`config.mk`:
```
export PLATFORM = asap7
export DESIGN_NAME = align_pp_accumulator
export DESIGN_NICKNAME = d
export VERILOG_FILES = /design/src/rtl/align_pp_accumulator_pkg.sv /design/src/rtl/align_pp_accumulator_pp_lane_adder.sv /design/src/rtl/align_pp_accumulator.sv
export SDC_FILE = /design/constraint.sdc
export NUM_CORES = 1
export LEC_CHECK = 0
export BUFFER_PORTS_ARGS = -buffer_cell BUFx2_ASAP7_75t_R
export CORE_ASPECT_RATIO = 0.75
export CORE_MARGIN = 1.2
export CORE_UTILIZATION = 50
export CORNER = WC
export CTS_BUF_LIST = BUFx8_ASAP7_75t_R BUFx16f_ASAP7_75t_R
export CTS_CLUSTER_DIAMETER = 5
export CTS_CLUSTER_SIZE = 28
export DETAILED_ROUTE_END_ITERATION = 16
export GPL_ROUTABILITY_DRIVEN = 1
export PLACE_DENSITY = 0.83
export SLEW_MARGIN = 30
export SYNTH_ARGS = -nofsm -noshare
export SYNTH_HDL_FRONTEND = slang
export SYNTH_SLANG_ARGS = --single-unit
```
`constraint.sdc`:
```
# times in ps, capacitances in fF
create_clock -name i_clk -period 1610 [get_ports i_clk]
set_input_delay 161 -clock i_clk [delete_from_list [all_inputs] [get_ports i_clk]]
set_output_delay 161 -clock i_clk [all_outputs]
set_load 3 [all_outputs]
```
`src/rtl/align_pp_accumulator_pkg.sv`:
```
// rtl/align_pp_accumulator_pkg.sv - shared MAC widths, FSM encoding and overflow helper
package align_pp_accumulator_pkg;

    localparam int MAC_PP_W  = 15;
    localparam int MAC_EXP_W = 6;
    localparam int NUM_W     = 51;

    localparam logic [1:0] ST_IDLE = 2'd0;
    localparam logic [1:0] ST_ACC  = 2'd1;
    localparam logic [1:0] ST_HOLD = 2'd2;

    // Two's-complement add overflowed: like-signed operands produced an unlike-signed result.
    function automatic logic signed_add_ovf(input logic a_msb, input logic b_msb, input logic s_msb);
        return (a_msb == b_msb) && (s_msb != a_msb);
    endfunction

endpackage

```
`src/rtl/align_pp_accumulator_pp_lane_adder.sv`:
```
// rtl/align_pp_accumulator_pp_lane_adder.sv - ADD/MX primitives and the masked lane-sum chain
module ADD #(
    parameter int W = 8
) (
    input  logic [W-1:0]  a_i,
    input  logic [W-1:0]  b_i,
    output logic [W-1:0]  s_o,
    output logic [50:0]   number
);
    assign s_o    = a_i + b_i;
    assign number = 51'(W);
endmodule

module MX #(
    parameter int W = 8
) (
    input  logic [W-1:0]  d0_i,
    input  logic [W-1:0]  d1_i,
    input  logic          sel_i,
    output logic [W-1:0]  y_o,
    output logic [50:0]   number
);
    assign y_o    = sel_i ? d1_i : d0_i;
    assign number = 51'(W);
endmodule

module pp_lane_adder
    import align_pp_accumulator_pkg::*;
#(
    parameter int LANES = 4,
    parameter int PP_W  = MAC_PP_W,
    parameter int ACC_W = 24
) (
    input  logic [LANES*PP_W-1:0] pp_i,
    input  logic [LANES-1:0]      lane_en_i,
    output logic [ACC_W-1:0]      sum_o,
    output logic [NUM_W-1:0]      number
);

    // Each lane owns its own running-sum signal so the chain has no self-referencing array.
    for (genvar k = 0; k < LANES; k++) begin : g_lane
        logic [ACC_W-1:0] sext;
        logic [ACC_W-1:0] masked;
        logic [ACC_W-1:0] run;
        logic [NUM_W-1:0] mx_num;
        logic [NUM_W-1:0] cnt;

        assign sext = {{(ACC_W-PP_W){pp_i[k*PP_W+PP_W-1]}}, pp_i[k*PP_W +: PP_W]};

        MX #(.W(ACC_W)) u_mask (
            .d0_i   ('0),
            .d1_i   (sext),
            .sel_i  (lane_en_i[k]),
            .y_o    (masked),
            .number (mx_num)
        );

        if (k == 0) begin : g_first
            assign run = masked;
            assign cnt = mx_num;
        end else begin : g_next
            logic [NUM_W-1:0] add_num;
            ADD #(.W(ACC_W)) u_add (
                .a_i    (g_lane[k-1].run),
                .b_i    (masked),
                .s_o    (run),
                .number (add_num)
            );
            assign cnt = g_lane[k-1].cnt + mx_num + add_num;
        end
    end

    assign sum_o  = g_lane[LANES-1].run;
    assign number = g_lane[LANES-1].cnt;

endmodule

```
`src/rtl/align_pp_accumulator.sv`:
```
// rtl/align_pp_accumulator.sv - multi-beat aligned partial-product accumulator with result handshake
module align_pp_accumulator
    import align_pp_accumulator_pkg::*;
#(
    parameter int LANES = 4,
    parameter int PP_W  = MAC_PP_W,
    parameter int EXP_W = MAC_EXP_W,
    parameter int ACC_W = 24
) (
    input  logic                  i_clk,
    input  logic                  i_rst,
    input  logic                  i_valid,
    output logic                  o_ready,
    input  logic [LANES*PP_W-1:0] i_pp,
    input  logic [LANES-1:0]      i_lane_en,
    input  logic [EXP_W-1:0]      i_exp,
    input  logic                  i_last,
    output logic                  o_valid,
    input  logic                  i_ready,
    output logic [ACC_W-1:0]      o_sum,
    output logic [EXP_W-1:0]      o_exp,
    output logic                  o_ovf,
    output logic [50:0]           number
);

    logic [1:0]       state_q, state_d;
    logic [ACC_W-1:0] acc_q, acc_d;
    logic [EXP_W-1:0] exp_q, exp_d;
    logic             ovf_q, ovf_d;

    logic [ACC_W-1:0] lane_sum, acc_add, acc_sel;
    logic [NUM_W-1:0] lane_num, add_num, mx_num;
    logic             accept, ovf_now;

    pp_lane_adder #(.LANES(LANES), .PP_W(PP_W), .ACC_W(ACC_W)) u_lane_adder (
        .pp_i      (i_pp),
        .lane_en_i (i_lane_en),
        .sum_o     (lane_sum),
        .number    (lane_num)
    );

    ADD #(.W(ACC_W)) u_acc_add (
        .a_i    (acc_q),
        .b_i    (lane_sum),
        .s_o    (acc_add),
        .number (add_num)
    );

    // First beat of a group loads the lane sum; later beats take the accumulated value.
    MX #(.W(ACC_W)) u_acc_mx (
        .d0_i   (lane_sum),
        .d1_i   (acc_add),
        .sel_i  (state_q == ST_ACC),
        .y_o    (acc_sel),
        .number (mx_num)
    );

    assign o_ready = (state_q == ST_IDLE) || (state_q == ST_ACC);
    assign o_valid = (state_q == ST_HOLD);
    assign accept  = i_valid && o_ready;
    assign ovf_now = signed_add_ovf(acc_q[ACC_W-1], lane_sum[ACC_W-1], acc_add[ACC_W-1]);

    always_comb begin
        state_d = state_q;
        acc_d   = acc_q;
        exp_d   = exp_q;
        ovf_d   = ovf_q;
        case (state_q)
            ST_IDLE: begin
                if (accept) begin
                    acc_d   = acc_sel;
                    exp_d   = i_exp;
                    ovf_d   = 1'b0;
                    state_d = i_last ? ST_HOLD : ST_ACC;
                end
            end
            ST_ACC: begin
                if (accept) begin
                    acc_d   = acc_sel;
                    ovf_d   = ovf_q | ovf_now;
                    state_d = i_last ? ST_HOLD : ST_ACC;
                end
            end
            ST_HOLD: begin
                if (i_ready) begin
                    state_d = ST_IDLE;
                end
            end
            default: state_d = ST_IDLE;
        endcase
    end

    always_ff @(posedge i_clk) begin
        if (i_rst) begin
            state_q <= ST_IDLE;
            acc_q   <= '0;
            exp_q   <= '0;
            ovf_q   <= 1'b0;
        end else begin
            state_q <= state_d;
            acc_q   <= acc_d;
            exp_q   <= exp_d;
            ovf_q   <= ovf_d;
        end
    end

    assign o_sum  = acc_q;
    assign o_exp  = exp_q;
    assign o_ovf  = ovf_q;
    assign number = lane_num + add_num + mx_num;

endmodule

```
Yosys cells after proc, flatten, opt, wreduce, memory -nomap -nowiden
Cells that the tools add are included.
{"block": "op_classes", "n_addsub": 4, "muxes": 12, "n_reduce_logical": 10, "n_eq_ne": 8, "bitwise_logic": 1}
{"op": "24-bit two-way mux", "n": 5}
{"op": "24-bit adder", "n": 4}
{"op": "2-bit two-way mux", "n": 3}
{"op": "2-bit AND reduction", "n": 3}
{"op": "2-bit by 1-bit inequality test with 1-bit output (second input constant)", "n": 2}
{"op": "2-bit inequality test (second input constant)", "n": 2}
{"op": "2-bit case mux with 2 select lines", "n": 1}
{"op": "3-bit AND reduction", "n": 1}
{"op": "2-bit by 1-bit == test with 1-bit output (second input constant)", "n": 1}
{"op": "2-bit == test (second input constant)", "n": 1}
{"op": "1-bit logical AND", "n": 2}
{"op": "2-bit zero test", "n": 1}
{"op": "1-bit two-way mux", "n": 2}
{"op": "1-bit case mux with 2 select lines", "n": 1}
{"op": "2-bit nonzero test", "n": 1}
{"op": "2-bit OR reduction", "n": 1}
{"op": "1-bit == test", "n": 1}
{"op": "1-bit logical OR", "n": 1}
{"op": "1-bit inequality test", "n": 1}
{"op": "1-bit bitwise OR", "n": 1}
{"block": "totals", "register_bits": 33, "input_bits": 75}

Longest topological paths before layout
Gate-level depths: netlist of run 1.
{"block": "logic_depth", "ltp_word": 10, "mapped_depth": 24}

Cells and area by module
Synthesis of run 1 repeated with hierarchy kept, for this count alone.
{"block": "hier_totals", "cells_unflattened": 3295, "area_unflattened_um2": 364.340}
{"mod": "pp_lane_adder", "seq_area_each_um2": 0.000, "n_inst": 1, "cells_each": 1066, "area_per_inst_um2": 123.609}
{"mod": "ADD", "seq_area_each_um2": 0.000, "n_inst": 4, "cells_each": 231, "area_per_inst_um2": 25.865}
{"mod": "align_pp_accumulator", "seq_area_each_um2": 9.623, "n_inst": 1, "cells_each": 775, "area_per_inst_um2": 92.656}
{"mod": "MX", "seq_area_each_um2": 0.000, "n_inst": 5, "cells_each": 106, "area_per_inst_um2": 8.923}

Worst setup path before layout of run 1
OpenSTA, ideal clock, no wires.
{"block": "synth_path", "kind": "input -> register", "from": "input port i_lane_en[2]", "to": "register acc_q[21], in the netlist o_sum[21]", "path_buffers": 1, "setup_slack_ps": 352.1, "path_stages": 20, "arrival_ps": 1228.9, "cell_sequence": "AND2x2 -> FAx1 -> INVx1 -> FAx1 -> INVx1 -> FAx1 -> INVx1 -> FAx1 -> FAx1 -> FAx1 -> MAJx2 -> OA21x2 -> OA222x2 -> OA211x2 -> BUFx6f -> AO211x2 -> AO31x2 -> AND4x1 -> OA21x2 -> OA31x2"}
{"block": "synth_between", "elab_chain_len": 5}
{"element": "start, declared", "line_no": "align_pp_accumulator.sv:15", "text": "input logic [LANES-1:0] i_lane_en,"}
{"element": "24-bit two-way mux *", "line_no": "align_pp_accumulator_pp_lane_adder.sv:23", "text": "assign y_o = sel_i ? d1_i : d0_i;"}
{"element": "24-bit adder * (2 in series)", "line_no": "align_pp_accumulator_pp_lane_adder.sv:10", "text": "assign s_o = a_i + b_i;"}
{"element": "24-bit adder", "line_no": "align_pp_accumulator_pp_lane_adder.sv:10"}
{"element": "24-bit two-way mux *", "line_no": "align_pp_accumulator_pp_lane_adder.sv:23"}
{"element": "end signal, assigned", "line_no": "align_pp_accumulator.sv:96", "text": "acc_q <= '0;"}
{"element": "end signal, assigned", "line_no": "align_pp_accumulator.sv:101", "text": "acc_q <= acc_d;"}
{"element": "end, declared", "line_no": "align_pp_accumulator.sv:27", "text": "logic [ACC_W-1:0] acc_q, acc_d;"}
Mark *: on every way between the ends. The rest lies on a longest branch, timed or not.
A chain may end at the register's enable or synchronous reset.

Worst setup path after layout of run 1
Ends and elaborated chain as after synthesis.

==> results of run 1 <==
-- power groups by stage --
stage | sequential [mW] | clock, mW | combinational [mW]
after floorplan | 0.0279 | 0 | 0.133
after CTS | 0.0300 | 0.0170 | 0.144
after global routing | 0.0304 | 0.0177 | 0.152
after detailed placement | 0.0306 | 0 | 0.143
after global placement | 0.0306 | 0 | 0.141
final | 0.0301 | 0.0168 | 0.145
-- final cells by class --
| cell class | instances | area [µm²] |
|---|---|---|
| flip-flops and latches | 33 | 9.62 |
| repair buffers | 122 | 8.89 |
| clock inverters | 1 | 0.0437 |
| tie cells | 51 | 2.23 |
| inverters | 91 | 3.98 |
| fillers | 861 | 69.3 |
| well taps | 80 | 2.33 |
| clock buffers | 6 | 1.05 |
| multi-input cells | 525 | 61.2 |
-- flip-flops by register name (all words and copies together), names as in the netlist --
name / cells
o_sum: 24
o_exp: 6
state_q: 2
o_ovf: 1
-- metrics by stage --
stage / util, % / worst slack, ps
after floorplan: - / 352
after global placement: 55.0 / 234
after detailed placement: 55.3 / 209
after CTS: 56.0 / 291
after global routing: 56.3 / 246
final: 56.3 / 294
-- critical path, cell delays in order --
cell and delay (ps):
BUFx2 54, AND2x2 48, FAx1 57, INVx1 31
FAx1 160, INVx1 51, FAx1 87, INVx1 34
FAx1 50, FAx1 72, FAx1 87, MAJx2 63
OA21x2 34, OA222x2 51, OA211x2 60, AO211x2 64
AO31x2 57, AND4x1 60, OA21x2 39, OA31x2 37
-- logic make-up (layout without fill, tap and decap cells) --
kind of cell    count (synthesis)  count (layout)  synth area share [%]
compound gates                194             194                  29.0
xor+xnor                       39              39                  7.68
simple gates                  246             246                  27.8
fa+ha+maj                      46              46                  10.3
buf+inv                       183             220                  13.3
flops                          33              33                  11.8
other cells                     2              51                 0.107
-- worst max-delay path by stage --
stage / startpoint / endpoint / slack (ps) / depth (start not counted)
final: i_lane_en[2] / o_sum[21]$_SDFFE_PP0P_ / 294 / 20
after global routing: i_lane_en[3] / o_sum[21]$_SDFFE_PP0P_ / 246 / 20
after CTS: i_lane_en[2] / o_sum[21]$_SDFFE_PP0P_ / 291 / 20
after detailed placement: i_lane_en[2] / o_sum[21]$_SDFFE_PP0P_ / 209 / 20
after global placement: i_lane_en[3] / o_sum[21]$_SDFFE_PP0P_ / 234 / 20
after floorplan: i_lane_en[2] / o_sum[21]$_SDFFE_PP0P_ / 352 / 20
-- cell usage after synthesis, types with 21 or more instances --
cell type / n
AND2x2: 95
INVx1: 91
BUFx2: 88
AO21x1: 44
DFFHQNx1: 33
FAx1: 33
AND3x1: 30
OA21x2: 30
NAND2x1: 29
XNOR2x2: 24
OR3x1: 23
AOI21x1: 21
NOR2x1: 21
OA211x2: 21
-- layer usage --
metal	GRT usage, %	vias to the layer above	part of all wire (%)
M1	-	2517	-
M2	19.2	3445	35
M3	17.5	484	47
M6	0	0	0
M5	3.00	0	6.2
M4	2.76	124	12
M7	0	-	0
==> results.sh, run 1 <==
export IMPL_status="finished clean"
export IMPL_hold_path_startpoint="o_sum[5]$_SDFFE_PP0P_"
export IMPL_hpwlAfterDp_um=1410
export IMPL_htreeDepth=2
export IMPL_drtPass1Iterations=4
export IMPL_ys_types=41
export IMPL_root_buffer="BUFx8"
export IMPL_grt_max_degree=22
export IMPL_timing_fmax_ghz=0.760
export IMPL_ys_ff_latch=33
export IMPL_clock_path_buffers=2
export IMPL_cap_violations=0
export IMPL_synth_top_area_share_pct=11.8
export IMPL_yosys_area_top_type="DFFHQNx1"
export IMPL_drt_wl_total_um=1700
export IMPL_timing_rr_start="o_sum[0]$_SDFFE_PP0P_"
export IMPL_port_buffers=107
export IMPL_coreArea_um2=159
export IMPL_die_w_um=17.2
export IMPL_ys_seq_area_share_pct=11.8
export IMPL_diodes=0
export IMPL_grt_pass1_wl_um=2730
export IMPL_die_area_um2=231
export IMPL_holdWs_ps=97.6
export IMPL_dr_wl_m3_um=804
export IMPL_routabilityCongestion=0.598
export IMPL_start_kind="input pin"
export IMPL_endpoint_kind="flop"
export IMPL_wl_m2_um=588
export IMPL_cts_setup_buffers=0
export IMPL_numCtsBuffers=5
export IMPL_arrival_ps=1365
export IMPL_power_mw=0.192
export IMPL_ir_drop_uv=748
export IMPL_holdPathEnd="o_sum[5]$_SDFFE_PP0P_"
export IMPL_r2r_slack_ps=732
export IMPL_avgSynthCellArea_um2=0.110
export IMPL_design_area_um2=89.3
export IMPL_cts_resized=0
export IMPL_period_share_pct=81.7
export IMPL_switching_share_pct=44.9
export IMPL_overflow=0
export IMPL_start_util_pct=51.6
export IMPL_final_cells=909
export IMPL_worst_r2r_cell_count=15
export IMPL_hold_depth=1
export IMPL_maxSlewHeadroom_pct=34.3
export IMPL_rsz0062_at_grt="false"
export IMPL_grt_pass1_vias=6033
export IMPL_seqPwrFrac_pct=15.7
export IMPL_viasPerCell=7.23
export IMPL_dpl_cell_area_um2=87.7
export IMPL_hold_viol=0
export IMPL_postSynthCellCount=743
export IMPL_wl_m4_um=199
export IMPL_worst_pin_slew_ps=210
export IMPL_hold_buffers=0
export IMPL_clk_pin_slew_worst_paths_ps=22
export IMPL_drive_gt1_share_pct=44.3
export IMPL_clock_latency_ps=67
export IMPL_slew_viol_final=0
export IMPL_finClkSkew_ps=3.31
export IMPL_ios=159
export IMPL_layout_commonest_cell="BUFx2"
export IMPL_p_int_mw=0.105
export IMPL_syn_to_final_growth_pct=9.19
export IMPL_cts_sinks=33
export IMPL_r2r_end="o_sum[21]$_SDFFE_PP0P_"
export IMPL_tns_ps=0
export IMPL_num_rows=40
export IMPL_route_vias_total=6570
export IMPL_p_switching_mw=0.0863
export IMPL_ant_nets=0
export IMPL_p_per_area_nw_per_um2=2150
export IMPL_cts_tree="built"
export IMPL_synth_area_top_cells="DFFHQNx1 12%, AND2x2 10%, FAx1 8.2%"
export IMPL_crit_path_max_fanout=17
export IMPL_die_y_um=13.5
export IMPL_power_leakage_nw=978
export IMPL_nets=937
export IMPL_p_clk_share_pct=8.8
export IMPL_dp_cells=895
export IMPL_grt_use_total_pct=8.72
export IMPL_ys_flop_type="DFFHQNx1"
export IMPL_fin_crit_ps=1316
export IMPL_cp_required_ps=1658
export IMPL_hp_class="reg -> reg"
export IMPL_synth_area_um2=81.8
export IMPL_drc=0
export IMPL_setup_violations=0
export IMPL_synth_async_reset_ratio_pct=0
export IMPL_drtIter0Drc=151
export IMPL_yosysWarnings=1
export IMPL_final_cell_mix="122 x BUFx2, 95 x AND2x2, 92 x INVx1, 47 x TIELOx1, 44 x AO21x1"
export IMPL_wire_per_inst_um=1.87
export IMPL_p_comb_share_pct=75.6
export IMPL_critical_path_class="in -> reg"
No activity file was read; power rests on OpenSTA's default activity.
==> run 2: changes to the inputs <==
- clock period: 1610 -> 1250 ps (I/O delays scaled with it)
==> results.sh, run 2 (synthesis results as in run 1) <==
export IMPL_crit_path_max_fanout=7
export IMPL_coreArea_um2=159
export IMPL_route_vias_total=6460
export IMPL_finClkSkew_ps=4.02
export IMPL_setup_violations=0
export IMPL_start_util_pct=51.6
export IMPL_cap_violations=0
export IMPL_max_stage_delay_ps=101
export IMPL_critPathMostFrequentCell="FAx1"
export IMPL_final_cell_mix="132 x BUFx2, 95 x AND2x2, 92 x INVx1, 47 x TIELOx1, 44 x AO21x1"
export IMPL_maxSlewHeadroom_pct=40.5
export IMPL_ant_nets=0
export IMPL_clk_pin_slew_worst_paths_ps=22
export IMPL_drive_gt1_share_pct=45.0
export IMPL_worstPathCellList="BUFx2 -> AND2x2 -> FAx1 -> INVx1 -> FAx1 -> NOR2x1 -> AND2x2 -> FAx1 -> XNOR2x2 -> XNOR2x2 -> FAx1 -> FAx1 -> MAJx2 -> OA21x2 -> OA222x2 -> OA211x2 -> AO211x2 -> AO31x2 -> AO21x1 -> OA211x2 -> AO221x1"
export IMPL_num_rows=40
export IMPL_hold_path_startpoint="o_sum[5]$_SDFFE_PP0P_"
export IMPL_register_area_um2=9.62
export IMPL_largest_register_ff_count=24
export IMPL_period_share_pct=92.1
export IMPL_start_kind="input pin"
export IMPL_routabilityCongestion=0.579
export IMPL_viasPerCell=7.02
export IMPL_wire_per_inst_um=1.82
export IMPL_cts_resized=0
export IMPL_port_buffers=107
export IMPL_cp_required_ps=1312
export IMPL_die_area_um2=231
export IMPL_p_per_area_nw_per_um2=2750
export IMPL_die_w_um=17.2
export IMPL_worst_pin_slew_ps=191
export IMPL_cts_tree="built"
export IMPL_power_leakage_nw=992
export IMPL_drtIter0Drc=118
export IMPL_arrival_ps=1213
export IMPL_grt_pass1_wl_um=2700
export IMPL_final_util_pct=56.8
export IMPL_r2r_slack_ps=432
export IMPL_hpwlAfterDp_um=1400
export IMPL_hold_buffers=0
export IMPL_die_y_um=13.5
export IMPL_dr_wl_m3_um=788
export IMPL_critical_path_buf_inv_count=2
export IMPL_cpMaxStageDelayCell="FAx1"
export IMPL_ir_drop_uv=923
export IMPL_crit_family="adder cells"
export IMPL_fin_crit_ps=1151
export IMPL_hp_class="reg -> reg"
export IMPL_wl_m2_um=602
export IMPL_wl_m4_um=170
export IMPL_critical_path_class="in -> reg"
export IMPL_grt_use_total_pct=8.61
export IMPL_drtPass1Iterations=4
export IMPL_timing_fmax_ghz=0.869
export IMPL_hold_viol=0
export IMPL_fillers=906
export IMPL_status="finished clean"
export IMPL_ios=159
export IMPL_root_buffer="BUFx8"
export IMPL_drc=0
export IMPL_layout_commonest_cell="BUFx2"
export IMPL_cts_setup_buffers=0
export IMPL_numCtsBuffers=5
export IMPL_critPathLaunch="i_lane_en[3]"
export IMPL_syn_to_final_growth_pct=10.2
export IMPL_nets=948
export IMPL_overflow=0
export IMPL_grt_max_degree=24
export IMPL_endpoint_kind="flop"
export IMPL_rsz0062_at_grt="false"
export IMPL_clock_path_buffers=2
export IMPL_drt_wl_total_um=1670
export IMPL_power_mw=0.248
export IMPL_cts_sinks=33
export IMPL_timing_rr_start="o_sum[0]$_SDFFE_PP0P_"
export IMPL_slew_viol_final=0
export IMPL_htreeDepth=2
export IMPL_diodes=0
export IMPL_tns_ps=0
export IMPL_multi_input_area_um2=61.2
export IMPL_clock_latency_ps=68
export IMPL_grt_pass1_vias=6094
## run 2: cell count changes in the layout (fill, tap and decap cells not counted), sizes merged
cell / before / now
BUF: 128 / 139
## run 2: power breakdown
group / switching, mW / internal [mW] / leakage [nW]
registers: 0.00684 / 0.0316 / 92.0
clock network: 0.00853 / 0.0128 / 20.2
logic: 0.0955 / 0.0921 / 880
total: 0.111 / 0.137 / 992
## run 2: layer usage
layer	track usage (%)	part of all wire, %	vias up
M1	-	-	2541
M2	18.5	36	3389
M3	17.2	47	408
M4	3.24	10	120
M5	3.14	6.5	2
M6	0	0	0
M7	0	0	-
## run 2: per-stage QoR
step | cell area [µm²] | hold slack [ps] | worst slack [ps] | cells
after detailed placement | 88.7 | 99.3 | 27.9 | 908
after global placement | 88.5 | 98.9 | 44.1 | 905
final | 90.2 | 101 | 98.9 | 920
after global routing | 90.2 | 105 | 52.0 | 920
after CTS | 89.8 | 99.4 | 101 | 915
after floorplan | 84.0 | 90.5 | 28.1 | 792
## run 2: final timing paths
kind	to	cells after the start
worst min register to register	o_sum[5]$_SDFFE_PP0P_	1
worst max-delay path	o_sum[23]$_SDFFE_PP0P_	21
worst min-delay path	o_sum[5]$_SDFFE_PP0P_	1
worst max register to register	o_sum[17]$_SDFFE_PP0P_	16
## run 2: final cells by class
class                      instances  share of cell area, %
multi-input combinational        525                   67.9
timing repair buffer             133                   10.8
sequential                        33                   10.7
inverter                          91                   4.41
tap                               80                   2.59
tie                               51                   2.47
clock buffer                       6                   1.16
clock inverter                     1                 0.0485
==> run 3: changes to the inputs <==
- ABC_AREA: default -> 1
==> results.sh, run 3 <==
export IMPL_status="finished clean"
export IMPL_cts_tree="built"
export IMPL_cts_sinks=33
export IMPL_route_vias_total=6454
export IMPL_endpoint_kind="flop"
export IMPL_power_leakage_nw=996
export IMPL_synth_area_top_cells="DFFHQNx1 11%, AOI21x1 11%, NAND2x1 7.8%"
export IMPL_fin_crit_ps=1154
export IMPL_viasPerCell=6.48
export IMPL_hpwlAfterDp_um=1510
export IMPL_root_buffer="BUFx8"
export IMPL_clock_latency_ps=68
export IMPL_cts_setup_buffers=0
export IMPL_hp_class="reg -> reg"
export IMPL_die_area_um2=242
export IMPL_synth_most_common_cell="INVx1"
export IMPL_numCtsBuffers=5
export IMPL_cpMaxStageDelayCell="FAx1"
export IMPL_ys_types=30
export IMPL_max_stage_delay_ps=124
export IMPL_num_rows=41
export IMPL_ys_ff_latch=33
export IMPL_start_kind="input pin"
export IMPL_worstPathCellList="BUFx2 -> AND2x2 -> FAx1 -> INVx1 -> FAx1 -> NOR3x1 -> FAx1 -> INVx1 -> FAx1 -> FAx1 -> FAx1 -> INVx1 -> AOI21x1 -> AOI21x1 -> AOI21x1 -> OAI21x1 -> AOI21x1 -> NOR3x1 -> NOR2x2 -> NOR2x1 -> OAI21x1 -> AOI21x1"
export IMPL_synth_async_reset_ratio_pct=0
export IMPL_postSynthCellCount=815
export IMPL_finClkSkew_ps=3.36
export IMPL_start_util_pct=51.6
export IMPL_ant_nets=0
export IMPL_yosysWarnings=1
export IMPL_synth_area_um2=86.1
export IMPL_drive_gt1_share_pct=32.2
export IMPL_drt_wl_total_um=1730
export IMPL_htreeDepth=2
export IMPL_critical_path_class="in -> reg"
export IMPL_avgSynthCellArea_um2=0.106
export IMPL_ys_flop_type="DFFHQNx1"
export IMPL_cap_violations=0
export IMPL_overflow=0
export IMPL_final_cell_mix="135 x INVx1, 110 x BUFx2, 78 x AOI21x1, 77 x NAND2x1, 77 x NOR2x1"
export IMPL_hold_viol=0
export IMPL_clk_pin_slew_worst_paths_ps=22
export IMPL_syn_to_final_growth_pct=10.1
export IMPL_crit_path_max_fanout=15
export IMPL_yosys_area_top_type="DFFHQNx1"
export IMPL_die_y_um=13.8
export IMPL_timing_fmax_ghz=0.866
export IMPL_die_w_um=17.6
export IMPL_arrival_ps=1201
export IMPL_maxSlewHeadroom_pct=38.2
export IMPL_nets=1021
export IMPL_diodes=0
export IMPL_hold_buffers=0
export IMPL_worst_pin_slew_ps=198
export IMPL_critPathMostFrequentCell="FAx1"
export IMPL_layout_commonest_cell="INVx1"
export IMPL_synth_top_area_share_pct=11.2
export IMPL_clock_path_buffers=2
export IMPL_grt_pass1_vias=6303
export IMPL_period_share_pct=92.4
export IMPL_ios=159
export IMPL_port_buffers=107
export IMPL_largest_register_ff_count=24
export IMPL_p_per_area_nw_per_um2=2610
export IMPL_grt_max_degree=25
export IMPL_drc=0
export IMPL_ir_drop_uv=1070
export IMPL_drtIter0Drc=96
export IMPL_slew_viol_final=0
export IMPL_coreArea_um2=167
export IMPL_tns_ps=0
export IMPL_wire_per_inst_um=1.74
export IMPL_holdWs_ps=80.9
export IMPL_ys_top_cells_by_count="134 x INVx1, 78 x AOI21x1, 77 x NAND2x1, 77 x NOR2x1, 69 x AND2x2"
export IMPL_routabilityCongestion=0.573
export IMPL_grt_pass1_wl_um=2800
export IMPL_cts_resized=0
export IMPL_setup_violations=0
export IMPL_drtPass1Iterations=3
export IMPL_grt_use_total_pct=8.66
export IMPL_ys_seq_area_share_pct=11.2
export IMPL_cp_required_ps=1296
export IMPL_rsz0062_at_grt="false"
[run 3: changes by cell type in the layout (fill, tap and decap cells not counted), moves of 22 or more]
| cell | change |
|---|---|
| OAI21x1 | +46 |
| AND2x2 | -26 |
| NAND2x1 | +48 |
| INVx1 | +43 |
| AOI21x1 | +57 |
| NOR2x1 | +56 |
| BUFx2 | -22 |
[run 3: through the flow]
| step | util, % | setup WS (ps) | area (µm²) | instances | power, mW |
|---|---|---|---|---|---|
| global route | 56.8 | 33.3 | 94.8 | 996 | 0.258 |
| finish | 56.8 | 95.6 | 94.8 | 996 | 0.247 |
| CTS | 56.8 | 88.5 | 94.8 | 996 | 0.248 |
| global placement | 56.0 | 45.8 | 93.4 | 986 | 0.223 |
| floorplan | - | 177 | 88.2 | 864 | 0.207 |
| detailed placement | 56.1 | 13.4 | 93.6 | 988 | 0.226 |
[run 3: layout make-up]
class	count	area, µm²
clock buffers	6	1.05
flip-flops and latches	33	9.62
inverters	138	6.12
well taps	82	2.39
fillers	963	72.0
tie cells	51	2.23
repair buffers	112	8.25
multi-input cells	572	65.0
clock inverters	2	0.117
[run 3: kinds of logic after synthesis]
family / after synthesis / share of synthesized area (%)
and+or+nand+nor: 271 / 30.1
DFF: 33 / 11.2
other: 2 / 0.102
xor gates and xnor gates: 49 / 9.18
buffers and inverters: 208 / 13.2
AOI/OAI and AO/OA: 214 / 27.6
adders and majority gates: 38 / 8.59
[run 3: per-layer routing]
metal	global-route usage [%]	vias up	wire length [µm]	share of wire (%)
M7	0	-	0	0
M6	0	0	0	0
M2	19.8	3441	658	38
M4	2.85	116	170	9.8
M3	16.9	325	795	46
M5	2.85	0	106	6.1
M1	-	2572	-	-
[run 3: path summary, 6_finish.rpt]
check	endpoint	slack, ps	start	depth (start not counted)
worst min-delay path	o_ovf$_SDFFE_PP0P_	81	o_ovf$_SDFFE_PP0P_	1
worst max-delay path	o_ovf$_SDFFE_PP0P_	96	i_lane_en[3]	22
worst min register to register	o_ovf$_SDFFE_PP0P_	81	o_ovf$_SDFFE_PP0P_	1
worst max register to register	o_ovf$_SDFFE_PP0P_	531	o_sum[0]$_SDFFE_PP0P_	17
[run 3: where the power goes]
| group | internal, mW | leakage, nW | switching (mW) |
|---|---|---|---|
| sequential | 0.0304 | 91.6 | 0.00344 |
| combinational | 0.0783 | 884 | 0.112 |
| clock | 0.0131 | 21.2 | 0.00940 |
| total | 0.122 | 996 | 0.125 |
[run 3: worst max-delay path, delay by kind of cell]
kind / cells / cell delay (ps)
adders and majority gates: 6 / 486
AOI/OAI and AO/OA: 7 / 197
buffers and inverters: 4 / 159
and+or+nand+nor: 5 / 226
